$ cat config.mk
export PLATFORM = ihp-sg13g2
export DESIGN_NAME = ssp_tx_serializer
export DESIGN_NICKNAME = d
export VERILOG_FILES = /design/src/rtl/ssp_pkg.sv /design/src/rtl/ssp_tx_fifo.sv /design/src/rtl/ssp_tx_serializer.sv
export SDC_FILE = /design/constraint.sdc
export NUM_CORES = 1
export LEC_CHECK = 0
export ABC_CLOCK_PERIOD_IN_PS = 3200
export CAP_MARGIN = 20
export CELL_PAD_IN_SITES_DETAIL_PLACEMENT = 2
export CELL_PAD_IN_SITES_GLOBAL_PLACEMENT = 2
export CORE_MARGIN = 20
export CORE_UTILIZATION = 38
export CTS_BUF_LIST = sg13g2_buf_8
export DETAILED_ROUTE_END_ITERATION = 8
export DONT_BUFFER_PORTS = 1
export PLACE_DENSITY_LB_ADDON = 0.1
export SLEW_MARGIN = 5
export SYNTH_ARGS = -nofsm -noshare
export SYNTH_HDL_FRONTEND = slang
export SYNTH_SLANG_ARGS = --single-unit
$ cat constraint.sdc
create_clock -name SSPCLK -period 3.2 [get_ports SSPCLK]
set_input_delay 0.64 -clock SSPCLK [delete_from_list [all_inputs] [get_ports SSPCLK]]
set_output_delay 0.64 -clock SSPCLK [all_outputs]
set_load 0.03 [all_outputs]
$ cat src/rtl/ssp_pkg.sv
// Shared types and constants for the SSP transmit path.
package ssp_pkg;

  typedef enum logic [1:0] {
    IDLE   = 2'd0,
    ACTIVE = 2'd1,
    GAP    = 2'd2
  } ssp_state_e;

  localparam int DEF_DATA_W     = 8;
  localparam int DEF_FIFO_DEPTH = 4;

  // Ceiling log2, usable in constant expressions; returns 0 for values <= 1.
  function automatic int ssp_clog2(input int value);
    int r;
    int v;
    r = 0;
    v = value - 1;
    while (v > 0) begin
      r = r + 1;
      v = v >> 1;
    end
    return r;
  endfunction

endpackage

$ cat src/rtl/ssp_tx_fifo.sv
// Synchronous TX FIFO with registered full/empty flags and an occupancy count.
module ssp_tx_fifo
  import ssp_pkg::*;
#(
  parameter int DATA_W     = DEF_DATA_W,
  parameter int FIFO_DEPTH = DEF_FIFO_DEPTH
) (
  input  logic                            clk,
  input  logic                            clear,
  input  logic                            push,
  input  logic                            pop,
  input  logic [DATA_W-1:0]               wdata,
  output logic [DATA_W-1:0]               head,
  output logic                            full,
  output logic                            empty,
  output logic [ssp_clog2(FIFO_DEPTH):0]  count
);

  localparam int AW = ssp_clog2(FIFO_DEPTH);
  localparam int CW = AW + 1;
  localparam logic [CW-1:0] DEPTH_C = CW'(FIFO_DEPTH);

  logic [DATA_W-1:0] mem [FIFO_DEPTH];
  logic [AW-1:0]     wptr;
  logic [AW-1:0]     rptr;
  logic [CW-1:0]     count_n;
  logic              do_push;
  logic              do_pop;

  assign do_push = push && !full;
  assign do_pop  = pop && !empty;
  assign head    = mem[rptr];

  // Next occupancy from accepted push/pop.
  always_comb begin
    count_n = count;
    case ({do_push, do_pop})
      2'b10:   count_n = count + CW'(1);
      2'b01:   count_n = count - CW'(1);
      default: count_n = count;
    endcase
  end

  // Storage write port.
  always_ff @(posedge clk) begin
    if (do_push) begin
      mem[wptr] <= wdata;
    end
  end

  // Pointers and flags; pointers wrap naturally at the power-of-two depth.
  always_ff @(posedge clk) begin
    if (clear) begin
      wptr  <= '0;
      rptr  <= '0;
      count <= '0;
      full  <= 1'b0;
      empty <= 1'b1;
    end else begin
      if (do_push) wptr <= wptr + AW'(1);
      if (do_pop)  rptr <= rptr + AW'(1);
      count <= count_n;
      full  <= (count_n == DEPTH_C);
      empty <= (count_n == CW'(0));
    end
  end

endmodule

$ cat src/rtl/ssp_tx_serializer.sv
// SSP transmit serializer: TX FIFO plus Motorola SPI (CPOL=0, CPHA=0) frame shifter.
// Optional TXINTR output is enabled by defining SSP_TXINTR_EN.
module ssp_tx_serializer
  import ssp_pkg::*;
#(
  parameter int DATA_W     = DEF_DATA_W,
  parameter int FIFO_DEPTH = DEF_FIFO_DEPTH,
  parameter int CLK_DIV    = 2
) (
  input  logic              SSPCLK,
  input  logic              CLEAR,
  input  logic              SSE,
  input  logic [DATA_W-1:0] TXDATA,
  input  logic              TXWR,
  output logic              TXFULL,
  output logic              TXEMPTY,
  output logic              TXOVR,
  output logic              BUSY,
  output logic              SSPCLKOUT,
  output logic              SSPFSSOUT,
  output logic              SSPTXD
`ifdef SSP_TXINTR_EN
  ,
  output logic              TXINTR
`endif
);

  localparam int HW = ssp_clog2(CLK_DIV) + 1;
  localparam int BW = ssp_clog2(2 * DATA_W) + 1;
  localparam int CW = ssp_clog2(FIFO_DEPTH) + 1;
  localparam logic [HW-1:0] HALF_TERM = HW'(CLK_DIV - 1);
  localparam logic [HW-1:0] GAP_TERM  = HW'(2 * CLK_DIV - 1);
  localparam logic [BW-1:0] LAST_HALF = BW'(2 * DATA_W - 1);

  ssp_state_e        state, state_n;
  logic [HW-1:0]     hcnt, hcnt_n;
  logic [BW-1:0]     halves, halves_n;
  logic [DATA_W-1:0] shreg, shreg_n;
  logic              sclk, sclk_n;
  logic              fss, fss_n;
  logic              txd, txd_n;
  logic              pop;
  logic [DATA_W-1:0] fifo_head;
  logic              fifo_full;
  logic              fifo_empty;
  logic [CW-1:0]     fifo_count;
  logic              ovr;

  ssp_tx_fifo #(
    .DATA_W     (DATA_W),
    .FIFO_DEPTH (FIFO_DEPTH)
  ) u_fifo (
    .clk   (SSPCLK),
    .clear (CLEAR),
    .push  (TXWR),
    .pop   (pop),
    .wdata (TXDATA),
    .head  (fifo_head),
    .full  (fifo_full),
    .empty (fifo_empty),
    .count (fifo_count)
  );

  // Frame sequencing; hcnt doubles as the gap timer while in GAP.
  always_comb begin
    state_n  = state;
    hcnt_n   = hcnt;
    halves_n = halves;
    shreg_n  = shreg;
    sclk_n   = sclk;
    fss_n    = fss;
    txd_n    = txd;
    pop      = 1'b0;
    case (state)
      IDLE: begin
        if (SSE && !fifo_empty) begin
          pop      = 1'b1;
          state_n  = ACTIVE;
          shreg_n  = fifo_head;
          fss_n    = 1'b0;
          txd_n    = fifo_head[DATA_W-1];
          hcnt_n   = '0;
          halves_n = '0;
          sclk_n   = 1'b0;
        end else begin
          fss_n  = 1'b1;
          txd_n  = 1'b0;
          sclk_n = 1'b0;
        end
      end
      ACTIVE: begin
        if (hcnt == HALF_TERM) begin
          hcnt_n   = '0;
          halves_n = halves + BW'(1);
          sclk_n   = !sclk;
          if (sclk && (halves == LAST_HALF)) begin
            state_n = GAP;
            fss_n   = 1'b1;
            txd_n   = 1'b0;
          end else if (sclk) begin
            shreg_n = {shreg[DATA_W-2:0], 1'b0};
            txd_n   = shreg[DATA_W-2];
          end else begin
            txd_n = txd;
          end
        end else begin
          hcnt_n = hcnt + HW'(1);
        end
      end
      GAP: begin
        if (hcnt == GAP_TERM) begin
          state_n = IDLE;
          hcnt_n  = '0;
        end else begin
          hcnt_n = hcnt + HW'(1);
        end
      end
      default: begin
        state_n = IDLE;
        hcnt_n  = '0;
        sclk_n  = 1'b0;
        fss_n   = 1'b1;
        txd_n   = 1'b0;
      end
    endcase
  end

  // Serializer state and pad registers.
  always_ff @(posedge SSPCLK) begin
    if (CLEAR) begin
      state  <= IDLE;
      hcnt   <= '0;
      halves <= '0;
      shreg  <= '0;
      sclk   <= 1'b0;
      fss    <= 1'b1;
      txd    <= 1'b0;
    end else begin
      state  <= state_n;
      hcnt   <= hcnt_n;
      halves <= halves_n;
      shreg  <= shreg_n;
      sclk   <= sclk_n;
      fss    <= fss_n;
      txd    <= txd_n;
    end
  end

  // Sticky overflow: a write against the registered full flag is lost.
  always_ff @(posedge SSPCLK) begin
    if (CLEAR) begin
      ovr <= 1'b0;
    end else if (TXWR && fifo_full) begin
      ovr <= 1'b1;
    end else begin
      ovr <= ovr;
    end
  end

`ifdef SSP_TXINTR_EN
  localparam logic [CW-1:0] HALF_DEPTH = CW'(FIFO_DEPTH / 2);

  // Low-water interrupt, qualified by enable.
  always_ff @(posedge SSPCLK) begin
    if (CLEAR) begin
      TXINTR <= 1'b0;
    end else begin
      TXINTR <= (fifo_count <= HALF_DEPTH) && SSE;
    end
  end
`endif

  assign TXFULL    = fifo_full;
  assign TXEMPTY   = fifo_empty;
  assign TXOVR     = ovr;
  assign BUSY      = (state != IDLE) || (fifo_count != CW'(0));
  assign SSPCLKOUT = sclk;
  assign SSPFSSOUT = fss;
  assign SSPTXD    = txd;

endmodule
* Word level (Yosys, flattened, before mapping) *
Memories as Yosys holds them, arrays and structs flattened. A register that Yosys moved wholly into a read port is not among the register bits.
Cells that the tools add are included.

storage, ports and cells
  register bits = 29
  bits in latches = 0
  RAM bits = 32
  memory bits (read-only) = 0
  bits of input ports = 12
  output and inout bits = 7
  word-level logic and storage cells = 91
  memories = 1

cells by class
  add/sub/neg operators = 6
  multipliers = 0
  divide/modulo/power cells = 0
  magnitude comparators = 0
  eq/ne operators = 15
  shifts and indexed selects = 0
  multiplexer cells = 35
  bitwise logic cells = 1
  reduce and logical (&&, ||, !) cells = 20

memories
  name        words  bits a word  read ports  clocked after memory_dff  wr ports  RTL line           source
  u_fifo.mem  4      8            1           1                         1         ssp_tx_fifo.sv:23  logic [DATA_W-1:0] mem [FIFO_DEPTH];

operators by type and width
  cell                   number
  $mux W7                4
  $mux W2                9
  $pmux W7 S2            1
  $mux W1                12
  $ne A2 B2 Y1 const B   6
  $pmux W2 S3            2
  $mux W5                2
  $pmux W5 S2            1
  $reduce_and A3 Y1      3
  $add A2 B1 Y2 const B  3
  $eq A2 B1 Y1 const B   3
  $eq A2 B2 Y1 const B   3
  $pmux W1 S3            2
  $pmux W3 S2            1
  $add A5 B1 Y5 const B  1
  $eq A5 B4 Y1 const B   1
  $logic_and A1 B1 Y1    5
  $reduce_and A5 Y1      1
  $reduce_and A4 Y1      1
  $reduce_bool A2 Y1     2
  $add A3 B1 Y3 const B  1
  $eq A3 B3 Y1 const B   1
  $logic_not A1 Y1       3
  $logic_not A3 Y1       1
  other kinds (8)        8

* Depth between registers and ports, before layout *
Gate-level depths: netlist of run 1.

  depth after elaboration = 8
  mapped depth = 8
  depth with buffers taken out = 5

* Cells and area by module *
From an unflattened synthesis of run 1, not the netlist that was laid out.

unflattened totals
  cells, all modules = 273
  area, all modules = 5657.3 µm²

modules (own cells, without submodules)
  module             times used  cells each  area an instance (µm²)  sequential area each (µm²)
  ssp_tx_fifo        1           137         3549.0                  2106.5
  ssp_tx_serializer  1           136         2108.3                  979.8

* Least setup slack after synthesis of run 1 *
OpenSTA, ideal clock, no wires.

  path type = input port to flip-flop
  from = in SSE
  to = reg shreg[1]
  library setup time = 117 ps
  data arrival time = 1393 ps
  required time = 3083 ps
  path slack = 1690 ps
  stages on the path = 6
  buffers on the path = 1
  cell sequence = nor2b_1 a22oi_1 or4_1 buf_4 a21oi_2 a21o_1

between the ends
  longest elaborated chain between the ends = 3

RTL lines
  item                         RTL line                  source
  start: declaration           ssp_tx_serializer.sv:12   input logic SSE,
  $logic_and A1 B1 Y1          ssp_tx_serializer.sv:76   if (SSE && !fifo_empty) begin
  $ne A2 B2 Y1 (no line)       n/a
  $reduce_and A5 Y1 (no line)  n/a
  end signal: assignment       ssp_tx_serializer.sv:142  shreg <= shreg_n;
  end: declaration             ssp_tx_serializer.sv:38   logic [DATA_W-1:0] shreg, shreg_n;

No other way between the ends.
A chain may end at the register's enable or synchronous reset.

* Worst setup path after layout of run 1 *
  from = reg state[1]
  to = out BUSY

between the ends
  longest elaborated chain between the ends = 2

RTL lines
  item                      RTL line                  source
  start: declaration        ssp_tx_serializer.sv:35   ssp_state_e state, state_n;
  start signal: assignment  ssp_tx_serializer.sv:139  state <= state_n;
  $reduce_bool A2 Y1        ssp_tx_serializer.sv:176  assign BUSY = (state != IDLE) || (fifo_count != CW'(0));
  $logic_or A1 B1 Y1        ssp_tx_serializer.sv:176
  end: declaration          ssp_tx_serializer.sv:18   output logic BUSY,

No other way between the ends.

==> results.md, run 1 <==
Run status:
- The run finished, with violations left.
- The final reports fail on max-fanout violations.

Worst hold path:
- The type of the most critical hold path is flip-flop to flip-flop.

Drt:
- The length of the first detailed-routing pass in iterations is 4.
- The vias after detailed routing is 1,947.
- The detailed router finished its first iteration with 53 violations.
- The sum of Metal3 wire segment lengths after detailed routing is 3990 um.
- The count of unresolved DRC violations after routing is 0.
- The via density per instance is 5.81.
- Summed over all layers, the routed wires come to 8930 um.
- The Metal2 wire length is 4930 um.
- The number of nets with antenna violations after detailed routing is 0.
- The routed design uses 15 um of Metal4 wire.
- Dividing the detail-routed wire length by the instance count gives 26.7 um.

Clock network:
- The H-tree was split into 4 levels.
- The register clock-pin slew on the reported worst setup and hold paths is 0.03 ns.
- The number of buffers inserted for hold repair after clock tree synthesis is 0.
- In this run the clock root is driven by a sg13g2_buf_8.
- The clock drives 63 sinks.
- The clock passes through at most 2 buffers.
- The post-CTS setup repair buffer count is 0.
- The clock insertion delay at the later pin of the skew report is 0.22 ns.
- The quantity of gates resized following cts is 0.
- The CTS tree is done.
- The number of clock buffers added by TritonCTS is 17.

Cells and area:
- After routing the design area is 6280 um2.
- The count of antenna diodes in the layout is 0.
- The post-route netlist has 9.25% of its cells at a drive strength greater than 1.
- In the final design database the tool counted 348 nets.
- The post-synthesis to final-layout area growth is 14.0%.
- The count of non-filler cells in the finished layout is 335.

Synth:
- Summing every instance area after synthesis gives 5510 um2.
- By area the synthesized netlist is led by sg13g2_dfrbpq_1, sg13g2_mux2_1, sg13g2_mux4_1.
- Summing the areas of all compound-gate instances in the mapped netlist gives 8.17% of the synthesized area.
- By count the netlist is led by sg13g2_dfrbpq_1, sg13g2_mux2_1, sg13g2_nor2_1.
- Synthesis inferred 63 register bits.
- The most frequently used cell type in the post-synthesis netlist is sg13g2_dfrbpq_1.
- The number of standard cells after synthesis is 261.
- The largest family of logic cells by synthesized area is multiplexers.
- The post-synthesis sequential area ratio is 56.0%.
- The portion of synthesized area spent on multiplexers is 16.4%.
- After synthesis, the largest area contributor takes up 56.0% of total cell area.
- The mean cell area of the mapped netlist is 21.1 um2.
- The distinct cell type count of the synthesized netlist is 32.
- After Yosys synthesis, XOR and XNOR cells account for 2.37% of the synthesized area.
- The most common flop cell mapped by yosys is sg13g2_dfrbpq_1.
- Of the total synthesized cell area, the portion taken by AND, OR, NAND and NOR gates is 13.9%.
- The largest total area in the synthesized netlist belongs to sg13g2_dfrbpq_1.
- The synthesis warning total is 1.

Worst setup path:
- The classification of the worst setup path is flip-flop to primary output.
- The data arrival at the endpoint of the critical path is 1.01 ns.
- Of all nets on the critical path, the largest fanout is 8.
- STA classifies the critical path startpoint as a flip-flop.
- The worst setup path is captured at a primary output.
- The required time of the critical path is 2.56 ns.

Timing:
- The max-fanout violation count is 1.
- The number of failing hold endpoints at the final stage is 0.
- Setup repair after global routing left no endpoint under its margin.
- The clock period could shrink to 1.65 ns.
- The number of pins with negative max-slew slack in the final report is 0.
- The final sum of negative setup slack is 0 ns.
- For the pin with the worst max-slew slack, the measured transition is 0.446 ns.
- Of the available clock period, the critical path in the final layout requires 51.6%.
- Setup violations remaining at the end of the flow were counted as 0.
- In this run the tightest slew margin relative to its limit is 82.2%.
- The setup skew after layout is 0.00197 ns.
- Based on the critical path, the design can be clocked at up to 606 MHz.

Pwr:
- The power density relative to cell area is 354 nW/um2.
- Summed over all cells, the static leakage comes to 508 nW.
- Across the VDD grid, the largest voltage drop is 7030 uV.

GRT:
- Entering global routing, the biggest net connects 25 pins.
- The overall fraction of global-route tracks in use is 5.10%.
- The global-route congestion overflow total is 0.
- The first global-routing pass estimated 14,500 um of wire.
- The initial antenna violation count is 0.
- The via count of the first global-routing pass came to 2,203.

Floorplan:
- The cell row count is 31.
- In this run the vertical extent of the chip is 160 um.
- Across the placement rows, the number of tap cells is 0.
- The core region is 14,100 um2.
- The floorplan step set the die width to 160 um.
- The number of primary I/O pins is 19.
- Once the floorplan was initialized, standard cells occupied 39.2% of the core.
- The area of the die is 25,700 um2.

Job:
- The number of max-capacitance violations reported is 0.

Placement:
- Once placement finished, the instance area stood at 5870 um2.
- Routability-driven placement finished with a final weighted congestion of 0.475.
- The number of buffer cells added on primary ports is 0.
- The HPWL reported at the end of detailed placement is 6480 um.
- The number of placed instances with taps included is 317.
critical path: stages (launching register included):
cell             delay (ns)
sg13g2_dfrbpq_1        0.19
sg13g2_buf_1           0.16
sg13g2_nor2_2          0.15
sg13g2_nand3_1         0.29
placed cells by master (no fill, tap or decap), types with 9 or more instances in the layout:
| cell type | count |
|---|---|
| sg13g2_nor2_1 | 25 |
| sg13g2_a21oi_1 | 15 |
| sg13g2_nor3_1 | 9 |
| sg13g2_nand2_1 | 20 |
| sg13g2_inv_1 | 9 |
| sg13g2_mux2_1 | 33 |
| sg13g2_a21o_1 | 9 |
| sg13g2_tiehi | 63 |
| sg13g2_dfrbpq_1 | 63 |
| sg13g2_buf_8 | 17 |
sequential cells by signal, indices dropped and copies added, names as in the netlist, named ones only:
signal	cells
u_fifo.full	1
SSPFSSOUT	1
shreg	7
hcnt	2
state	2
TXOVR	1
SSPCLKOUT	1
u_fifo.mem	32
halves	5
u_fifo.count	3
u_fifo.empty	1
u_fifo.wptr	2
SSPTXD	1
u_fifo.rptr	2
metal layers:
metal | global-route usage, % | part of all wire (%) | vias to the layer above
Metal2 | 12.8 | 55 | 884
Metal3 | 8.15 | 45 | 6
Metal1 | - | - | 1057
Metal5 | 0 | 0 | -
Metal4 | 0 | 0.17 | 0
cell type report:
| type | instances | area, um2 |
|---|---|---|
| sequential | 63 | 3090 |
| clock inverter | 1 | 5.44 |
| inverter | 8 | 43.5 |
| multi-input combinational | 178 | 2250 |
| fill | 886 | 7780 |
| timing repair buffer | 5 | 36.3 |
| clock buffer | 17 | 401 |
| tie | 63 | 457 |
cells by family after synthesis:
logic type / after synthesis
AND/OR/NAND/NOR: 87
flip-flops: 63
AO/OA/AOI/OAI: 41
multiplexers: 41
buffers and inverters: 19
XOR/XNOR: 9
other: 1
report_power, final:
part           internal (mW)  switching, mW
Sequential              1.30         0.0755
Combinational          0.143         0.0983
Clock                  0.386          0.217
Total                   1.83          0.391
per-stage QoR:
stage	util (%)	total power, mW	hold WS, ns	setup slack, ns
floorplan	-	1.57	0.291	1.69
global placement	41.8	1.62	0.299	1.45
detailed placement	41.8	1.63	0.302	1.42
CTS	44.6	2.24	0.309	1.52
global route	44.6	2.31	0.322	1.45
finish	44.6	2.22	0.307	1.55
path summary, 6_finish.rpt:
kind                                   start       end  slack (ns)  cells after the start
worst min register to register      shreg[3]  shreg[3]        0.31                      1
worst max register to register  u_fifo.empty  shreg[5]        1.82                      5
worst max-delay path                state[1]      BUSY        1.55                      3
worst min-delay path                shreg[3]  shreg[3]        0.31                      1
Note: power is estimated with default switching activity, not from simulation.
==> run 2, diff against run 1 <==
ABC_CLOCK_PERIOD_IN_PS = 1700   (was 3200)
clock period = 1.7 ns   (was 3.2 ns; I/O delays follow)
==> results.md, run 2 (synthesized netlist as in run 1, its figures left out) <==
Run status:
- The run finished, with violations left.
- The checks that failed: max-fanout violations.

Floorplan:
- For this floorplan the total number of well-tap instances is 0.
- The initial core utilization is 39.2%.
- The area of the core is 14,100 um2.
- 19 I/O pins were placed.
- The vertical die dimension is 160 um.
- The die is 160 um wide.
- The die covers 25,700 um2.
- After floorplanning, the core was divided into 31 placement rows.

Placement:
- The last weighted congestion value of the routability-driven placer is 0.475.
- After detailed placement, the design holds a cell count of 319.
- Once detailed placement completed, the half-perimeter wirelength came to 6570 um.
- The number of buffer cells added on primary ports is 0.
- The instance area at placement is 5890 um2.
- The post-placement setup slack is 0.259 ns.

GRT:
- The via count of the first global-routing pass is 2,223.
- The global-route wire length before repair is 14,600 um.
- Entering global routing, the biggest net connects 25 pins.
- After global routing the overflow that remains totals 0.
- Global routing consumed, over all layers together, 5.16% of the routing resources.
- The initial antenna violation count is 0.

Worst setup path:
- The required time of the critical path is 1.80 ns.
- The master of the slowest instance on the critical path is sg13g2_or4_1.
- The number of stages on the worst setup path is 5.
- The maximum fanout along the worst path is 8.
- In this design, the largest share of critical-path delay is due to simple AND/OR/NAND/NOR gates.
- Traced cell by cell, the critical path runs through nor2b_2, a22oi_1, or4_1, a21oi_2, a21o_1.
- The count of cells along the worst register-to-register path is 5.
- The worst setup path is captured at a flip-flop.
- The end of the worst register-to-register path is shreg[6].
- The critical path in this run is classified as flip-flop to flip-flop.
- The reg-to-reg critical path startpoint is state[0].
- The setup slack of the most critical reg-to-reg path is 0.33 ns.
- The number of buffers and inverters on the critical path is 0.
- The worst setup path is launched from a flip-flop.
- The delay of the slowest cell on the worst path is 0.37 ns.
- Data on the critical path arrives at its endpoint at 1.47 ns.

Worst hold path:
- The start point of the worst hold path is CLEAR.
- The path class of the tightest hold or removal check is primary input to flip-flop.
- For hold timing, the worst endpoint is u_fifo.full.
- The worst hold path depth is 1.

Timing:
- The routed design could run at a clock period as short as 1.37 ns.
- The final cycle utilization of the critical path is 80.4%.
- Setup violations remaining at the end of the flow were counted as 0.
- The number of failing hold endpoints at the final stage was 0.
- The final worst slack is 0.333 ns.
- For the pin with the worst max-slew slack, the measured transition is 0.438 ns.
- Headroom to the max-slew limit came out at 82.5%.
- Setup repair after global routing left no endpoint under its margin.
- The max-fanout violation count came to 1.
- The number of pins with negative max-slew slack in the final report is 0.
- Derived from the worst setup path, the maximum achievable clock frequency is 732 MHz.
- The setup skew after layout is 0.00716 ns.
- The minimum hold slack is 0.173 ns.
- In the final timing run, aggregate negative setup slack is 0 ns.

Cells and area:
- The post-route cell area is 6290 um2.
- The number of nets in the finished design is 350.
- At the end of the flow the core is filled with cells to 44.8%.
- The count of antenna diodes in the layout is 0.
- The fill cell instance count of the final layout is 901.
- The largest registers in the layout are u_fifo.mem: 32 flops, shreg: 7 flops, halves: 5 flops.
- The count of cells in the finished layout, fillers not included, comes to 337.
- Of the cells placed in the final design, the portion with a size suffix greater than 1 is 9.50%.
- The register with the highest flop count is u_fifo.mem.
- In the layout the commonest cells are sg13g2_dfrbpq_1, sg13g2_tiehi, sg13g2_mux2_1, sg13g2_nor2_1, sg13g2_nand2_1.
- From synthesis to final layout, the design area changed by 14.3%.
- The register with the most flip-flops in the layout has 32 of them.

Drt:
- The number of nets with antenna violations after detailed routing is 0.
- For this block, the routed nets add up to 9090 um of wire.
- After detailed routing, the average wire length per cell comes to 27.0 um.
- The first TritonRoute pass finished after 4 iterations.
- After detailed routing, the number of remaining DRC violations is 0.
- The via density per instance is 5.71.
- The DRC violation total after the first TritonRoute iteration is 75.
- The vias after detailed routing is 1,925.

Pwr:
- The post-layout total power is 4.18 mW.
- The maximum VDD drop is 4430 uV.
- The total leakage power is 503 nW.
- For this design the ratio of total power to cell area is 665 nW/um2.

Clock network:
- The number of buffers inserted for hold repair after clock tree synthesis is 0.
- The root cell of the clock tree is sg13g2_buf_8.
- The clock net in this run drives a total of 63 sinks.
- The deepest level of the CTS H-tree is 4.
- In this run the post-CTS setup repair buffer count came out at 0.
- The clock reaches the later pin of the worst-skew pair after 0.22 ns.
- Clock tree synthesis inserted a total of 17 buffers.
- The quantity of gates resized following cts is 0.
- TritonCTS built the clock tree.
- The number of buffers between clock root and the deepest sink is 2.
- After clock tree synthesis, the clock-pin slew on the worst setup and hold paths is 0.03 ns.

Job:
- The number of max-capacitance violations reported is 0.
run 2: report_power, final:
part           internal [mW]  switching, mW  total, mW
Clock                  0.727          0.416       1.14
Sequential              2.45          0.142       2.59
Combinational          0.269          0.183      0.453
run 2: cell type report:
| type | instances | area (um2) | share of cell area [%] |
|---|---|---|---|
| clock buffers | 17 | 401 | 6.37 |
| clock inverters | 1 | 5.44 | 0.0865 |
| inverters | 8 | 43.5 | 0.692 |
| multi-input cells | 178 | 2250 | 35.7 |
| flip-flops and latches | 63 | 3090 | 49.0 |
| tie cells | 63 | 457 | 7.26 |
| repair buffers | 7 | 52.6 | 0.836 |
run 2: worst max-delay path by stage:
stage,start,end,slack (ns)
CTS,state[0],shreg[6],0.32
detailed placement,SSE,shreg[6],0.26
global route,u_fifo.full,u_fifo.count[0],0.16
floorplan,SSE,shreg[1],0.49
global placement,SSE,shreg[4],0.31
finish,state[0],shreg[6],0.33
run 2: metal layers:
metal   vias to the layer above  wire (um)  global-route usage [%]
Metal1                     1068          -                       -
Metal2                      853       4920                    12.7
Metal3                        4       4140                    8.41
Metal4                        0         27                       0
Metal5                        -          0                       0
==> run 3, diff against run 2 <==
ABC_CLOCK_PERIOD_IN_PS = 1150   (was 1700)
clock period = 1.15 ns   (was 1.7 ns; I/O delays follow)
==> results.md, run 3 (synthesized netlist as in run 1, its figures left out) <==
Pwr:
- The maximum VDD drop is 13,700 uV.
- The design draws 6.24 mW.
- The total leakage power is 491 nW.
- The power density relative to cell area is 944 nW/um2.

Timing:
- The transition at the pin with the smallest max-transition slack is 0.290 ns.
- In this run the tightest slew margin relative to its limit is 88.4%.
- Setup repair after global routing could not meet its margin everywhere.
- The clock period minus worst slack is 1.13 ns.
- The minimum hold slack is 0.0597 ns.
- Setup violations remaining at the end of the flow were counted as 0.
- The peak clock frequency supported by timing is 885 MHz.
- The number of pins with negative max-slew slack in the final report came to 0.
- Clock skew on the completed layout was measured at 0.00294 ns.
- The number of failing hold endpoints at the final stage is 0.
- The max-fanout violation count is 1.
- The final critical path takes up 98.3% of the cycle.

Cells and area:
- The net count of the finished layout is 378.
- The most frequent standard cell in the layout excluding fill and tap cells is sg13g2_tiehi.
- The register with the most flip-flops in the layout has 32 of them.
- Leaving out fill and tap cells, the most frequent cells in the layout are sg13g2_tiehi, sg13g2_dfrbpq_1, sg13g2_mux2_1, sg13g2_nor2_1, sg13g2_buf_1.
- The largest registers in the layout are u_fifo.mem: 32 flops, shreg: 7 flops, halves: 5 flops.
- The fraction of the core area covered by cells at the end of the flow is 47.0%.
- The count of antenna diodes in the layout is 0.
- The register with the highest flop count is u_fifo.mem.
- Compared with the post-synthesis result, the final layout area differs by 20.0%.
- Cells with a size suffix above 1 make up 13.2% of the layout.

Floorplan:
- The die is 160 um tall.
- The cell row count is 31.
- The number of well taps is 0.
- The number of primary I/O pins is 19.
- The die covers 25,700 um2.
- The area of the core is 14,100 um2.
- The horizontal die dimension is 160 um.
- For this configuration, the core starts out at a cell density of 39.2%.

Drt:
- The routed layout has 2,048 vias.
- The first TritonRoute pass finished after 4 iterations.
- Dividing the detail-routed wire length by the instance count gives 26.0 um.
- The top metal layer carrying routed signals is Metal4.
- In this run, the number of DRC markers left after iteration 0 of detailed routing was 68.
- Summed over all nets, wire length on Metal4 after detailed routing comes to 31 um.
- After detailed routing, the number of vias per cell comes to 5.61.
- In the final routing, the length of wire on Metal2 measures 5190 um.
- The count of unresolved DRC violations after routing is 0.
- Once detail routing completed, the nets flagged for antenna violations numbered 0.
- The final layout contains routed wiring with a total length of 9490 um.
- Detailed routing placed a total of 4260 um of wire on Metal3.

GRT:
- The first global-routing pass estimated 15,100 um of wire.
- Entering global routing, the biggest net connects 25 pins.
- Global routing consumed, over all layers together, 5.30% of the routing resources.
- The initial antenna violation count was 0.
- The global-route congestion overflow total is 0.
- The via count of the first global-routing pass is 2,271.

Clock network:
- The clock sink total is 63.
- TritonCTS built the clock tree.
- The tree is rooted in a sg13g2_buf_8.
- The number of buffers inserted during clock tree synthesis is 17.
- The clock reaches the later pin of the worst-skew pair after 0.22 ns.
- After clock tree synthesis, the clock-pin slew on the worst setup and hold paths is 0.03 ns.
- The deepest level of the CTS H-tree is 4.
- The number of buffers inserted for hold repair after clock tree synthesis is 0.
- Counting along the longest clock path gives a buffer depth of 2.

Worst hold path:
- The worst hold path belongs to the class primary input to flip-flop.
- The start point of the worst hold path is CLEAR.

Placement:
- The congestion estimate from routability-driven global placement came to 0.475.
- Once detailed placement completed, the half-perimeter wirelength came to 6790 um.
- Input and output buffers added on the ports amount to 0.

Worst setup path:
- By instance count, the cell type seen most on the critical path is sg13g2_buf_2.
- STA puts the critical path data arrival time at 0.90 ns.
- For this run, the slowest stage of the critical path takes 0.21 ns.
- In this run the critical register-to-register path is launched from state[0].
- The kind of start point of the critical path is a flip-flop.
- The beginning of the critical path is state[0].
- Data on the critical path is required at its endpoint by 0.92 ns.
- Along the worst path, the maximum fanout reaches 6.
- The master of the slowest instance on the critical path is sg13g2_dfrbpq_2.
- The classification of the worst setup path is flip-flop to primary output.
- The signal on the critical path passes through buf_8, nor2_2, buf_2, nand3_1, buf_2.
- STA classifies the critical path endpoint as a primary output.

Job:
- Max-cap violations in this run came to 0.

Run status:
- The run finished, with violations left.
- The final reports fail on max-fanout violations.
==> run 3: path summary, 6_finish.rpt <==
kind                                     to  slack [ns]  cells past startpoint
worst max-delay path                   BUSY        0.02                      5
worst min register to register     shreg[3]        0.31                      1
worst min-delay path            u_fifo.full        0.06                      1
worst max register to register  u_fifo.full        0.06                      8
==> run 3: layout make-up <==
class | count | area [um2]
fillers | 879 | 7450
flip-flops and latches | 63 | 3090
multi-input cells | 178 | 2280
tie cells | 63 | 457
clock buffers | 17 | 401
repair buffers | 35 | 330
inverters | 8 | 43.5
clock inverters | 1 | 5.44
==> run 3: critical path, delay by kind of cell (launching register included) <==
kind          cells  cell delay, ns
buf+inv           3            0.32
simple gates      2            0.14
flops             1            0.21
==> run 3: layer usage <==
layer	vias to the layer above	global-route usage, %
Metal1	1124	-
Metal2	918	13.4
Metal3	6	8.42
Metal4	0	0
Metal5	-	0
==> run 3: report_power, final <==
group,internal [mW],switching (mW)
Combinational,0.444,0.316
Sequential,3.62,0.179
Clock,1.07,0.605
Total,5.14,1.10
==> run 3: per-stage QoR <==
stage / setup WS [ns] / TNS, ns / cell area, um2 / instances
global placement: -0.00623 / -0.0232 / 6100 / 341
finish: 0.0195 / 0 / 6610 / 365
detailed placement: -0.0229 / -0.138 / 6100 / 341
global route: -0.0563 / -0.124 / 6610 / 365
CTS: 0.00164 / 0 / 6520 / 359
floorplan: 0.0456 / 0 / 5960 / 323
==> run 3: timing repair <==
| action | CTS | global route |
|---|---|---|
| endpoints found under the setup margin | 8 | 13 |
| setup buffers | 0 | 6 |
| endpoints found under the hold margin | 0 | 0 |
| gates resized for setup | 5 | 7 |
| pin swaps | 1 | 1 |
